<file path="src/rtl/mem_port_arbiter_if.sv">
// Bundle of the two requester ports and the external memory port that the
// arbiter multiplexes between them.
interface mem_port_arbiter_if #(
    parameter int ADDR_WIDTH = 32,
    parameter int DATA_WIDTH = 32
);
    // Port 0: instruction-cache refill engine (read-only)
    logic                  req0;
    logic [ADDR_WIDTH-1:0] addr0;
    logic                  ready0;

    // Port 1: data-cache refill/writeback engine (read/write)
    logic                  req1;
    logic                  we1;
    logic [ADDR_WIDTH-1:0] addr1;
    logic [DATA_WIDTH-1:0] wdata1;
    logic                  ready1;

    // Shared read data, broadcast to both requesters
    logic [DATA_WIDTH-1:0] rdata;

    // External memory port
    logic                  mem_req;
    logic                  mem_we;
    logic [ADDR_WIDTH-1:0] mem_addr;
    logic [DATA_WIDTH-1:0] mem_wdata;
    logic [DATA_WIDTH-1:0] mem_rdata;
    logic                  mem_ready;

    // Requesters and memory model side
    modport master (
        output req0, addr0, req1, we1, addr1, wdata1, mem_rdata, mem_ready,
        input  ready0, ready1, rdata, mem_req, mem_we, mem_addr, mem_wdata
    );

    // Arbiter side
    modport slave (
        input  req0, addr0, req1, we1, addr1, wdata1, mem_rdata, mem_ready,
        output ready0, ready1, rdata, mem_req, mem_we, mem_addr, mem_wdata
    );
endinterface

</file>
<file path="src/rtl/mem_port_arbiter.sv">
// Burst-granting round-robin arbiter sharing one memory port between the
// icache refill engine (port 0) and the dcache refill/writeback engine
// (port 1), with per-port grant and wait-cycle counters.
module mem_port_arbiter #(
    parameter int ADDR_WIDTH = 32,
    parameter int DATA_WIDTH = 32,
    parameter int BURST_LEN  = 4,
    parameter int CNT_BITS   = 4
) (
    input  logic        clk,
    input  logic        reset,
    mem_port_arbiter_if.slave bus,
    output logic [1:0]  owner,
    output logic [31:0] grant_count0,
    output logic [31:0] grant_count1,
    output logic [31:0] wait_cycles0,
    output logic [31:0] wait_cycles1
);
    typedef enum logic [1:0] {
        IDLE = 2'd0,
        OWN0 = 2'd1,
        OWN1 = 2'd2
    } state_t;

    localparam logic [CNT_BITS-1:0] LAST_BEAT = CNT_BITS'(BURST_LEN - 1);

    state_t              state_q, state_d;
    logic [CNT_BITS-1:0] beat_cnt_q, beat_cnt_d;
    logic                last_owner_q, last_owner_d;
    logic [31:0]         grant_count0_q, grant_count0_d;
    logic [31:0]         grant_count1_q, grant_count1_d;
    logic [31:0]         wait_cycles0_q, wait_cycles0_d;
    logic [31:0]         wait_cycles1_q, wait_cycles1_d;

    // State, beat counter, round-robin pointer and statistics registers
    always_ff @(posedge clk) begin
        if (reset) begin
            state_q        <= IDLE;
            beat_cnt_q     <= '0;
            last_owner_q   <= 1'b1;
            grant_count0_q <= '0;
            grant_count1_q <= '0;
            wait_cycles0_q <= '0;
            wait_cycles1_q <= '0;
        end else begin
            state_q        <= state_d;
            beat_cnt_q     <= beat_cnt_d;
            last_owner_q   <= last_owner_d;
            grant_count0_q <= grant_count0_d;
            grant_count1_q <= grant_count1_d;
            wait_cycles0_q <= wait_cycles0_d;
            wait_cycles1_q <= wait_cycles1_d;
        end
    end

    // Arbitration, burst tracking and counter updates
    always_comb begin
        state_d        = state_q;
        beat_cnt_d     = beat_cnt_q;
        last_owner_d   = last_owner_q;
        grant_count0_d = grant_count0_q;
        grant_count1_d = grant_count1_q;
        wait_cycles0_d = wait_cycles0_q + 32'(bus.req0 && (state_q != OWN0));
        wait_cycles1_d = wait_cycles1_q + 32'(bus.req1 && (state_q != OWN1));

        unique case (state_q)
            IDLE: begin
                // last_owner == 1 means port 0 wins a tie, and vice versa
                if (bus.req0 && (!bus.req1 || last_owner_q)) begin
                    state_d        = OWN0;
                    beat_cnt_d     = '0;
                    grant_count0_d = grant_count0_q + 32'd1;
                end else if (bus.req1) begin
                    state_d        = OWN1;
                    beat_cnt_d     = '0;
                    grant_count1_d = grant_count1_q + 32'd1;
                end
            end
            OWN0: begin
                if (!bus.req0) begin
                    state_d      = IDLE;
                    last_owner_d = 1'b0;
                    beat_cnt_d   = '0;
                end else if (bus.mem_ready) begin
                    if (beat_cnt_q == LAST_BEAT) begin
                        state_d      = IDLE;
                        last_owner_d = 1'b0;
                        beat_cnt_d   = '0;
                    end else begin
                        beat_cnt_d = beat_cnt_q + 1'b1;
                    end
                end
            end
            OWN1: begin
                if (!bus.req1) begin
                    state_d      = IDLE;
                    last_owner_d = 1'b1;
                    beat_cnt_d   = '0;
                end else if (bus.mem_ready) begin
                    if (beat_cnt_q == LAST_BEAT) begin
                        state_d      = IDLE;
                        last_owner_d = 1'b1;
                        beat_cnt_d   = '0;
                    end else begin
                        beat_cnt_d = beat_cnt_q + 1'b1;
                    end
                end
            end
            default: begin
                state_d    = IDLE;
                beat_cnt_d = '0;
            end
        endcase
    end

    // Memory-port mux driven purely by the current owner
    always_comb begin
        bus.mem_req   = 1'b0;
        bus.mem_we    = 1'b0;
        bus.mem_addr  = '0;
        bus.mem_wdata = '0;
        bus.ready0    = 1'b0;
        bus.ready1    = 1'b0;
        bus.rdata     = bus.mem_rdata;
        owner         = state_q;
        grant_count0  = grant_count0_q;
        grant_count1  = grant_count1_q;
        wait_cycles0  = wait_cycles0_q;
        wait_cycles1  = wait_cycles1_q;

        unique case (state_q)
            OWN0: begin
                bus.mem_req  = bus.req0;
                bus.mem_addr = bus.addr0;
                bus.ready0   = bus.mem_ready && bus.req0;
            end
            OWN1: begin
                bus.mem_req   = bus.req1;
                bus.mem_addr  = bus.addr1;
                bus.mem_we    = bus.we1;
                bus.mem_wdata = bus.wdata1;
                bus.ready1    = bus.mem_ready && bus.req1;
            end
            default: begin
                bus.mem_req = 1'b0;
            end
        endcase
    end
endmodule

</file>
<file path="src/flat_wrapper.sv">
// flat-port wrapper written by rule: the top's interface ports become plain ports
module mem_port_arbiter_flat 
#(
    parameter int ADDR_WIDTH = 32,
    parameter int DATA_WIDTH = 32,
    parameter int BURST_LEN  = 4,
    parameter int CNT_BITS   = 4
)
  (clk, reset, owner, grant_count0, grant_count1, wait_cycles0, wait_cycles1, bus_req0, bus_addr0, bus_req1, bus_we1, bus_addr1, bus_wdata1, bus_mem_rdata, bus_mem_ready, bus_ready0, bus_ready1, bus_rdata, bus_mem_req, bus_mem_we, bus_mem_addr, bus_mem_wdata);
  mem_port_arbiter_if #(.ADDR_WIDTH(ADDR_WIDTH), .DATA_WIDTH(DATA_WIDTH)) bus_i ();
  input  logic clk;
  input  logic reset;
  output logic [1:0] owner;
  output logic [31:0] grant_count0;
  output logic [31:0] grant_count1;
  output logic [31:0] wait_cycles0;
  output logic [31:0] wait_cycles1;
  input wire logic [$bits(bus_i.req0)-1:0] bus_req0;
  input wire logic [$bits(bus_i.addr0)-1:0] bus_addr0;
  input wire logic [$bits(bus_i.req1)-1:0] bus_req1;
  input wire logic [$bits(bus_i.we1)-1:0] bus_we1;
  input wire logic [$bits(bus_i.addr1)-1:0] bus_addr1;
  input wire logic [$bits(bus_i.wdata1)-1:0] bus_wdata1;
  input wire logic [$bits(bus_i.mem_rdata)-1:0] bus_mem_rdata;
  input wire logic [$bits(bus_i.mem_ready)-1:0] bus_mem_ready;
  output wire logic [$bits(bus_i.ready0)-1:0] bus_ready0;
  output wire logic [$bits(bus_i.ready1)-1:0] bus_ready1;
  output wire logic [$bits(bus_i.rdata)-1:0] bus_rdata;
  output wire logic [$bits(bus_i.mem_req)-1:0] bus_mem_req;
  output wire logic [$bits(bus_i.mem_we)-1:0] bus_mem_we;
  output wire logic [$bits(bus_i.mem_addr)-1:0] bus_mem_addr;
  output wire logic [$bits(bus_i.mem_wdata)-1:0] bus_mem_wdata;
  assign bus_i.req0 = bus_req0;
  assign bus_i.addr0 = bus_addr0;
  assign bus_i.req1 = bus_req1;
  assign bus_i.we1 = bus_we1;
  assign bus_i.addr1 = bus_addr1;
  assign bus_i.wdata1 = bus_wdata1;
  assign bus_i.mem_rdata = bus_mem_rdata;
  assign bus_i.mem_ready = bus_mem_ready;
  assign bus_ready0 = bus_i.ready0;
  assign bus_ready1 = bus_i.ready1;
  assign bus_rdata = bus_i.rdata;
  assign bus_mem_req = bus_i.mem_req;
  assign bus_mem_we = bus_i.mem_we;
  assign bus_mem_addr = bus_i.mem_addr;
  assign bus_mem_wdata = bus_i.mem_wdata;
  mem_port_arbiter #(.ADDR_WIDTH(ADDR_WIDTH), .DATA_WIDTH(DATA_WIDTH), .BURST_LEN(BURST_LEN), .CNT_BITS(CNT_BITS)) u_core (.clk(clk), .reset(reset), .bus(bus_i), .owner(owner), .grant_count0(grant_count0), .grant_count1(grant_count1), .wait_cycles0(wait_cycles0), .wait_cycles1(wait_cycles1));
endmodule
</file>
<file path="config.mk">
export PLATFORM = asap7
export DESIGN_NAME = mem_port_arbiter_flat
export DESIGN_NICKNAME = d
export VERILOG_FILES = /design/src/rtl/mem_port_arbiter_if.sv /design/src/rtl/mem_port_arbiter.sv /design/src/flat_wrapper.sv
export SDC_FILE = /design/constraint.sdc
export NUM_CORES = 1
export LEC_CHECK = 0
export ABC_AREA = 1
export BUFFER_PORTS_ARGS = -buffer_cell BUFx2_ASAP7_75t_R
export CORE_MARGIN = 1
export CORE_UTILIZATION = 30
export CORNER = TC
export CTS_CLUSTER_SIZE = 14
export DETAILED_ROUTE_END_ITERATION = 8
export GPL_ROUTABILITY_DRIVEN = 0
export PLACE_DENSITY_LB_ADDON = 0.15
export SLEW_MARGIN = 20
export SYNTH_ARGS = -nofsm -noshare
export SYNTH_HDL_FRONTEND = slang
export SYNTH_SLANG_ARGS = --single-unit
</file>
<file path="constraint.sdc">
# times in ps, capacitances in fF
create_clock -name clk -period 410 [get_ports clk]
set_clock_uncertainty 20 [all_clocks]
set_input_delay 20.5 -clock clk [delete_from_list [all_inputs] [get_ports clk]]
set_output_delay 20.5 -clock clk [all_outputs]
set_load 2 [all_outputs]
</file>
# Word-level counts from Yosys, hierarchy flattened
# Cells that the tools add are included.
[totals]
register_bits = 135
in_bits = 134
wordCells = 62
[classes]
n_addsub = 5
eq_ne = 10
muxes = 27
n_bitwise = 1
n_reduce_logical = 12
[ops]
columns = ["operator", "count"]
rows = [
  ["adder 32 x 1 -> 32 bit", 2],
  ["adder 32 x 1 -> 32 bit (second input constant)", 2],
  ["case mux 32 bit (2 select lines)", 1],
  ["2-to-1 mux 32 bit", 1],
  ["2-to-1 mux 4 bit", 6],
  ["2-to-1 mux 2 bit", 6],
  ["case mux 4 bit (3 select lines)", 1],
  ["2-to-1 mux 1 bit", 9],
  ["!= test 3 x 2 -> 1 bit (second input constant)", 3],
  ["!= test 3 bit (second input constant)", 2],
  ["case mux 2 bit (3 select lines)", 1],
  ["logical AND 1 bit", 5],
  ["AND reduction 5 bit", 1],
  ["adder 4 x 1 -> 4 bit (second input constant)", 1],
  ["== test 4 x 2 -> 1 bit (second input constant)", 1],
  ["case mux 1 bit (2 select lines)", 2],
  ["AND reduction 3 bit", 1],
  ["== test 2 x 1 -> 1 bit (second input constant)", 1],
  ["== test 2 bit (second input constant)", 1],
  ["logical NOT 2 bit", 1],
  ["!= test 2 x 1 -> 1 bit (second input constant)", 1],
  ["!= test 2 bit (second input constant)", 1],
  ["AND reduction 2 bit", 1],
  ["nonzero test 2 bit", 1],
  ["3 further kinds", 3],
]

# Longest topological paths before layout
# Gate-level depths: netlist of the first run.
[depth]
ltp_word = 5
depth_mapped = 12
mapped_depth_nobuf = 10

# Least setup slack after synthesis of the first run
# Ideal clock, no wire load.
[synth_timing]
path_type = "register to register"
startpoint = "register u_core.state_q[1], in the netlist u_core.owner[1]"
endpoint = "register u_core.wait_cycles1_q[15], in the netlist u_core.wait_cycles1[15]"
setup_ps = 18.0
t_arrival_ps = 286.5
required_ps = 372.0
setup_slack_ps = 85.5
stages_incl_launch_ff = 9
synth_period_minus_slack_ps = 324.5
path_cell_list = "DFFHQNx1 > INVx2 > NAND2x1 > AND3x4 > NAND2x1 > NOR2x2 > NAND2x1 > AND2x2 > OA21x2"
[synth_via]
elab_chain_cells = 3
[synth_rtl]
columns = ["item", "line", "source"]
rows = [
  ["start, declared", "mem_port_arbiter.sv:27", "state_t state_q, state_d;"],
  ["start signal, assigned", "mem_port_arbiter.sv:46", "state_q <= state_d;"],
  ["!= test 2 bit", "mem_port_arbiter.sv:64", "wait_cycles1_d = wait_cycles1_q + 32'(bus.req1 && (state_q != OWN1));"],
  ["logical AND 1 bit", "mem_port_arbiter.sv:64", ""],
  ["adder 32 x 1 -> 32 bit", "mem_port_arbiter.sv:64", ""],
  ["end signal, assigned", "mem_port_arbiter.sv:52", "wait_cycles1_q <= wait_cycles1_d;"],
  ["end, declared", "mem_port_arbiter.sv:33", "logic [31:0] wait_cycles1_q, wait_cycles1_d;"],
]
# Every way passes these cells.
# A chain may end at the register's enable or synchronous reset.

# Worst setup path after layout of the first run
[layout_timing]
startpoint = "register u_core.state_q[0], in the netlist u_core.owner[0]"
endpoint = "output bus_mem_addr[29]"
[layout_via]
elab_chain_cells = 2
elab_cells_between_ends = 3
[layout_rtl]
columns = ["item", "line", "source"]
rows = [
  ["== test 2 bit or == test 2 x 1 -> 1 bit (tied branches)", "mem_port_arbiter.sv:131", "unique case (state_q)"],
  ["case mux 32 bit (2 select lines) (*)", "mem_port_arbiter.sv:131", ""],
  ["end, declared", "flat_wrapper.sv:31", "output wire logic [$bits(bus_i.mem_addr)-1:0] bus_mem_addr;"],
]
# Every way passes the cells marked *; elsewhere a longest branch is shown, timed or not.

==> results.py, run 1 <==
metrics = {
    "synthesis": {
        "syn_avg_cell_area_sq_um": 0.111,
        "ys_ff_latch": 135,
        "synth-seq-area-share_pct": 29.6,
        "yosys.area.top_type_share_pct": 29.6,
        "synth_largest_area_cell": "DFFHQNx1",
        "yosysWarningCount": 1,
        "synthesis.nets": 1331,
        "synth_fa_ha_area_share_pct": 0,
        "syn-cell-area_sq_um": 133,
        "synth_top_cells_by_area": "DFFHQNx1, NOR2x1, NAND2x1, AND3x1, INVx1",
        "synthXorXnorAreaFrac_pct": 1.33,
        "synth_comb_area_leader": "simple AND/OR/NAND/NOR gates",
        "yosys.area_share.simple_pct": 39.8,
        "postSynthCellCount": 1197,
        "synth_cell_type_count": 31,
        "synth-compound-area-share_pct": 19.0,
    },
    "setup_path": {
        "startpoint_type": "flop",
        "crit_arrival_ps": 350,
        "rrSetupSlack_ps": 73,
        "crit_slowest_cell": "DFFHQNx2",
        "critPathMaxFanout": 31,
        "critPathKind": "flop to output port",
        "path_buf_inv": 4,
        "critPathCaptureType": "output port",
        "critical_path_required_ps": 370,
        "path_delay_family": "buffers and inverters",
        "crit_chain": "NAND2x1, BUFx3, INVx1, BUFx4f, AO22x1, BUFx2",
        "critPathMaxStageDelay_ps": 78,
    },
    "sta": {
        "fmax_ghz": 2.56,
        "whs_ps": 8.98,
        "rsz0062_at_grt": "false",
        "final_hold_viol_count": 0,
        "setup_viol": 0,
        "tightest_slew_ps": 123,
        "slew_headroom_pct": 61.4,
        "tns_ps": 0,
        "post-route-period-util_pct": 95.4,
        "slew_violations": 0,
        "period_needed_ps": 391,
    },
    "final_layout": {
        "nets": 1609,
        "final_area_sq_um": 162,
        "antenna_cells": 0,
        "stdcell_count": 1641,
        "final_layout_size_suffix_gt1_share_pct": 31.0,
        "syn_to_final_growth_pct": 21.4,
        "utilization_pct": 37.0,
    },
    "route": {
        "vias_per_cell": 6.55,
        "drt-pass1-iter-count": 3,
        "ant_nets": 0,
        "vias": 10748,
        "drt-wirelength-per-cell_microns": 2.19,
        "drtIter0Drc": 133,
        "m4_length_microns": 349,
        "m3WireLength_microns": 1670,
        "drt-m2-wl_microns": 1480,
        "drc": 0,
        "routed_wl_microns": 3590,
    },
    "global_route": {
        "grt_first_pass_wirelength_microns": 5430,
        "overflow": 0,
        "grt_pass1_vias": 10056,
        "grt.total_usage_pct": 8.07,
        "grt_max_degree": 36,
    },
    "floorplan": {
        "die_area_sq_um": 532,
        "initial_core_util_pct": 30.5,
        "core_area_sq_um": 437,
        "die_w_microns": 23.1,
        "die_h_microns": 23.1,
        "io_pins": 364,
        "rows": 77,
    },
    "clock_network": {
        "cts_root_buf": "BUFx4",
        "max-clock-path-buffers": 2,
        "clk_pin_slew_ps": 16,
        "clock-sinks": 135,
        "clkLatencyLatePin_ps": 86,
        "cts_max_level": 4,
        "cts_made_buffers": 17,
        "cts_tree": "built",
    },
    "flow_run": {
        "cap_violations": 0,
    },
    "placed_design": {
        "place_area_sq_um": 156,
        "dp_hpwl_microns": 2960,
        "port_buffers": 299,
        "placedCellCount": 1595,
    },
    "worst_hold_path": {
        "min_path_type": "input port to flop",
    },
    "outcome": {
        "status": "complete, no violations",
    },
    "power": {
        "p_leak_nw": 145,
        "ir_drop_mv": 2.31,
        "power_density_mw_per_mm2": 5490,
    },
}
==> through the flow <==
stage | worst slack (ps) | power (mW)
after detailed placement | 69.0 | 0.518
after CTS | 0.821 | 0.896
after global placement | 72.3 | 0.518
after floorplan | 85.5 | 0.483
after global routing | 2.63 | 0.915
final | 19.1 | 0.888
==> sequential cells by signal, summed over array words and instances (netlist names) <==
register	cells
u_core.grant_count0	32
u_core.grant_count1	32
u_core.wait_cycles0	32
u_core.wait_cycles1	32
u_core.beat_cnt_q	4
u_core.owner	2
u_core.last_owner_q	1
==> worst register-to-register path, delay by kind of cell (launching register included) <==
| family | cells | stage delay (ps) |
|---|---|---|
| AOI/OAI and AO/OA | 2 | 53 |
| DFF | 1 | 78 |
| and+or+nand+nor | 6 | 173 |
==> path summary, 6_finish.rpt <==
check | start | end | depth (start not counted)
max | u_core.owner[0] | bus_mem_addr[29] | 6
min | reset | u_core.grant_count0[21] | 6
max reg2reg | u_core.owner[0] | u_core.grant_count1[18] | 8
min reg2reg | u_core.grant_count0[17] | u_core.grant_count0[17] | 1
==> cells in the mapped netlist <==
master	n
AND2x2	44
AND3x1	113
AND3x4	1
AND4x1	14
AND5x1	1
AO21x1	29
AO22x1	32
AO31x2	1
AOI211x1	7
AOI21x1	64
AOI221x1	2
BUFx2	67
BUFx3	1
BUFx4f	1
DFFHQNx1	135
INVx1	194
INVx2	2
INVx3	1
NAND2x1	159
NAND2x2	4
NAND3x1	23
NOR2x1	162
NOR2x2	2
NOR3x1	11
OA211x2	3
OA21x2	26
OAI21x1	53
OR2x2	5
OR3x1	21
OR4x1	8
XOR2x2	11
==> power by group <==
group | leakage, nW | total, mW | internal, mW | switching [mW]
registers | 29.6 | 0.399 | 0.396 | 0.00292
clock network | 6.74 | 0.381 | 0.226 | 0.155
logic | 109 | 0.108 | 0.0483 | 0.0598
==> cell type report <==
| type | instances | area [sq um] |
|---|---|---|
| Multi-Input combinational cell | 796 | 80.0 |
| Tap cell | 154 | 4.49 |
| Fill cell | 2214 | 275 |
| Clock inverter | 1 | 0.0729 |
| Sequential cell | 135 | 39.4 |
| Timing Repair Buffer | 328 | 24.3 |
| Inverter | 197 | 8.70 |
| Clock buffer | 30 | 4.75 |
==> repair_timing <==
item | CTS | global route
gates resized for setup | 0 | 4
hold buffers | 14 | 0
setup buffers | 0 | 1
endpoints found under the hold margin | 27 | 0
endpoints found under the setup margin | 0 | 32
==> layout by cell type (no fill, tap or decap) <==
cell	n
INVx2	2
INVx3	3
OR4x1	8
NOR2x2	2
NAND2x1	159
NAND3x1	23
BUFx4	2
AO22x1	32
NAND2x2	4
BUFx10	18
OR2x2	5
BUFx2	319
AND3x4	1
OA21x2	26
BUFx6f	1
AOI21x1	64
AOI221x1	2
AO31x2	1
DFFHQNx2	1
NOR2x1	162
AO21x1	29
OA211x2	3
AND2x2	44
AND4x1	14
OAI21x1	53
XOR2x2	11
NOR3x1	11
AOI211x1	7
OR3x1	21
DFFHQNx1	134
BUFx4f	6
AND5x1	1
AND3x1	113
INVx1	193
BUFx3	12
==> layer usage <==
metal,part of all wire [%],track usage (%),vias to the layer above
M7,0,0,-
M2,41,18.4,5729
M3,46,15.9,499
M4,9.7,2.86,133
M6,0.084,0.116,0
M5,2.5,2.04,16
M1,-,-,4371
==> kinds of logic after synthesis <==
kind of cell	count (synthesis)
buf+inv	266
flops	135
compound gates	217
xor+xnor	11
simple gates	568
No activity file was read; power rests on OpenSTA's default activity.
==> inputs of run 2 (changes only) <==
- ABC_AREA: 1 -> 0
- CELL_PAD_IN_SITES_DETAIL_PLACEMENT: default -> 1
- CELL_PAD_IN_SITES_GLOBAL_PLACEMENT: default -> 2
==> run 2 against run 1 <==
Die area decreased by 8.8%. Clock power rose by 15%. Power rose by 5.4%. Utilization is 0.37 points higher. Worst setup slack worse by 2.6 ps. Critical path depth down 1. Cell area is 8.9% lower. Cell count down 13%. Combinational power shrank 9.7%. Synthesized area is 9.6% lower. Non-clock buffer count is 5 lower. First-iteration DRC count increased by 35%. Highest routed layer unchanged.
==> results.py, run 2 <==
metrics = {
    "worst_hold_path": {
        "min_path_cells": 5,
        "min_from": "bus_req1",
        "hold-path-endpoint": "u_core.owner[1]",
        "min_path_type": "input port to flop",
    },
    "final_layout": {
        "nFillCells": 2483,
        "final_common_cell": "BUFx2",
        "final_layout_size_suffix_gt1_share_pct": 40.2,
        "antenna_cells": 0,
        "utilization_pct": 37.4,
        "final_cell_mix": "BUFx2, INVx1, DFFHQNx1",
        "stdcell_count": 1423,
        "nets": 1398,
        "syn_to_final_growth_pct": 22.4,
    },
    "synthesis": {
        "yosysMostFrequentCell": "INVx1",
        "ys_top_cells_by_count": "INVx1, DFFHQNx1, AND3x1",
        "syn-cell-area_sq_um": 120,
        "yosys.area.top_type_share_pct": 32.7,
        "syn_avg_cell_area_sq_um": 0.119,
        "synth_largest_area_cell": "DFFHQNx1",
        "synth-seq-area-share_pct": 32.7,
        "postSynthCellCount": 1015,
        "synth_cell_type_count": 32,
        "ys.flop_type": "DFFHQNx1",
        "synth_top_cells_by_area": "DFFHQNx1, AND3x1, OR3x1, INVx1, OR4x1",
        "synthesis.nets": 1149,
        "async_flop_share_pct": 0,
        "ys_ff_latch": 135,
        "yosysWarningCount": 1,
    },
    "clock_network": {
        "clk_pin_slew_ps": 16,
        "clkLatencyLatePin_ps": 87,
        "cts_resized": 0,
        "clock-sinks": 135,
        "max-clock-path-buffers": 2,
        "cts_tree": "built",
        "cts_max_level": 4,
        "cts_made_buffers": 17,
        "cts_setup_buffers": 0,
        "cts_root_buf": "BUFx4",
    },
    "setup_path": {
        "rrSetupSlack_ps": 37,
        "critPathMaxFanout": 39,
        "crit_arrival_ps": 353,
        "critPathKind": "flop to output port",
        "reg2regPathDepth": 5,
        "reg2reg_to": "u_core.grant_count0[22]",
        "critical_path_required_ps": 370,
        "timing.rr.start": "u_core.owner[1]",
        "critPathCaptureType": "output port",
        "startpoint_type": "flop",
    },
    "sta": {
        "final_hold_viol_count": 0,
        "tightest_slew_ps": 161,
        "period_needed_ps": 394,
        "slew_headroom_pct": 49.7,
        "fmax_ghz": 2.54,
        "rsz0062_at_grt": "true",
        "post-route-period-util_pct": 96.0,
        "whs_ps": 5.53,
        "setup_viol": 0,
        "slew_violations": 0,
    },
    "power": {
        "seq_power_share_pct": 42.7,
        "clockPowerShare_pct": 46.9,
        "p_leak_nw": 143,
        "finalPower_mw": 0.936,
        "ir_drop_mv": 2.70,
        "combPwrFrac_pct": 10.4,
        "p_switching_mw": 0.225,
        "swShare_pct": 24.1,
        "power_density_mw_per_mm2": 6360,
        "internal_power_mw": 0.711,
    },
    "floorplan": {
        "die_area_sq_um": 485,
        "io_pins": 364,
        "die_h_microns": 22.0,
        "core_area_sq_um": 394,
        "initial_core_util_pct": 30.6,
        "rows": 73,
        "die_w_microns": 22.0,
    },
    "route": {
        "drc": 0,
        "drt-wirelength-per-cell_microns": 2.52,
        "vias_per_cell": 7.11,
        "drt-pass1-iter-count": 4,
        "ant_nets": 0,
        "routed_wl_microns": 3590,
        "drtIter0Drc": 179,
        "vias": 10111,
    },
    "placed_design": {
        "placedCellCount": 1376,
        "dp_hpwl_microns": 2780,
        "port_buffers": 299,
    },
    "global_route": {
        "grt.total_usage_pct": 8.63,
        "grt_pass1_vias": 9538,
        "grt_max_degree": 54,
        "grt_first_pass_wirelength_microns": 5330,
        "overflow": 0,
    },
    "flow_run": {
        "cap_violations": 0,
    },
    "outcome": {
        "status": "complete, no violations",
    },
}
==> run 2: kinds of logic after synthesis <==
logic type	synth area share, %
AND/OR/NAND/NOR	35.1
buffers and inverters	11.4
AO/OA/AOI/OAI	16.5
flip-flops	32.7
XOR/XNOR	4.28
==> run 2: power groups by stage <==
| stage | registers (mW) | clock network (mW) | logic, mW |
|---|---|---|---|
| 2_1_floorplan | 0.412 | 0 | 0.0650 |
| 3_3_place_gp | 0.412 | 0 | 0.0963 |
| 3_5_place_dp | 0.412 | 0 | 0.0961 |
| 4_1_cts | 0.399 | 0.448 | 0.0989 |
| 5_1_grt | 0.399 | 0.461 | 0.103 |
| 6_report | 0.399 | 0.439 | 0.0975 |
==> run 2: critical path: stages, from the launching register on <==
cell	delay [ps]
DFFHQNx1	60
BUFx6f	32
INVx1	33
AND2x2	59
AO22x1	48
BUFx2	24
==> run 2: through the flow <==
step | area (sq um) | worst slack (ps) | setup TNS, ps
after CTS | 147 | 7.73 | 0
after global routing | 147 | -7.13 | -81.8
after floorplan | 120 | 83.7 | 0
after detailed placement | 140 | 46.2 | 0
final | 147 | 16.5 | 0
after global placement | 140 | 46.6 | 0
==> run 2: worst max-delay path by stage <==
stage                                 start                       to  cells after the start
global placement            u_core.owner[1]  u_core.grant_count0[22]                      5
CTS                         u_core.owner[0]         bus_mem_addr[26]                      5
detailed placement          u_core.owner[1]  u_core.grant_count0[22]                      5
finish                      u_core.owner[0]          bus_mem_addr[0]                      5
global route                u_core.owner[0]         bus_mem_addr[22]                      5
floorplan           u_core.wait_cycles1[13]  u_core.wait_cycles1[29]                      7
==> run 2: area by class of cell <==
class,count,area (sq um),area share (%)
clock buffers,25,5.21,3.54
multi-input cells,634,67.3,45.7
flip-flops and latches,135,39.4,26.7
clock inverters,7,0.569,0.386
inverters,153,6.72,4.56
well taps,146,4.26,2.89
repair buffers,323,23.9,16.2
==> run 2: routing by layer <==
layer  vias to the layer above  wire, microns  global-route usage [%]
M1                        3998              -                       -
M5                          12             96                    2.02
M4                         151            341                    3.29
M6                           0              2                  0.0775
M7                           -              0                       0
M2                        5440           1500                    19.8
M3                         510           1650                    16.9
==> run 2: repair_timing <==
action / 4_1_cts / 5_1_grt
endpoints found under the hold margin: 29 / 0
setup endpoints to repair: 0 / 31
hold buffers: 15 / 0
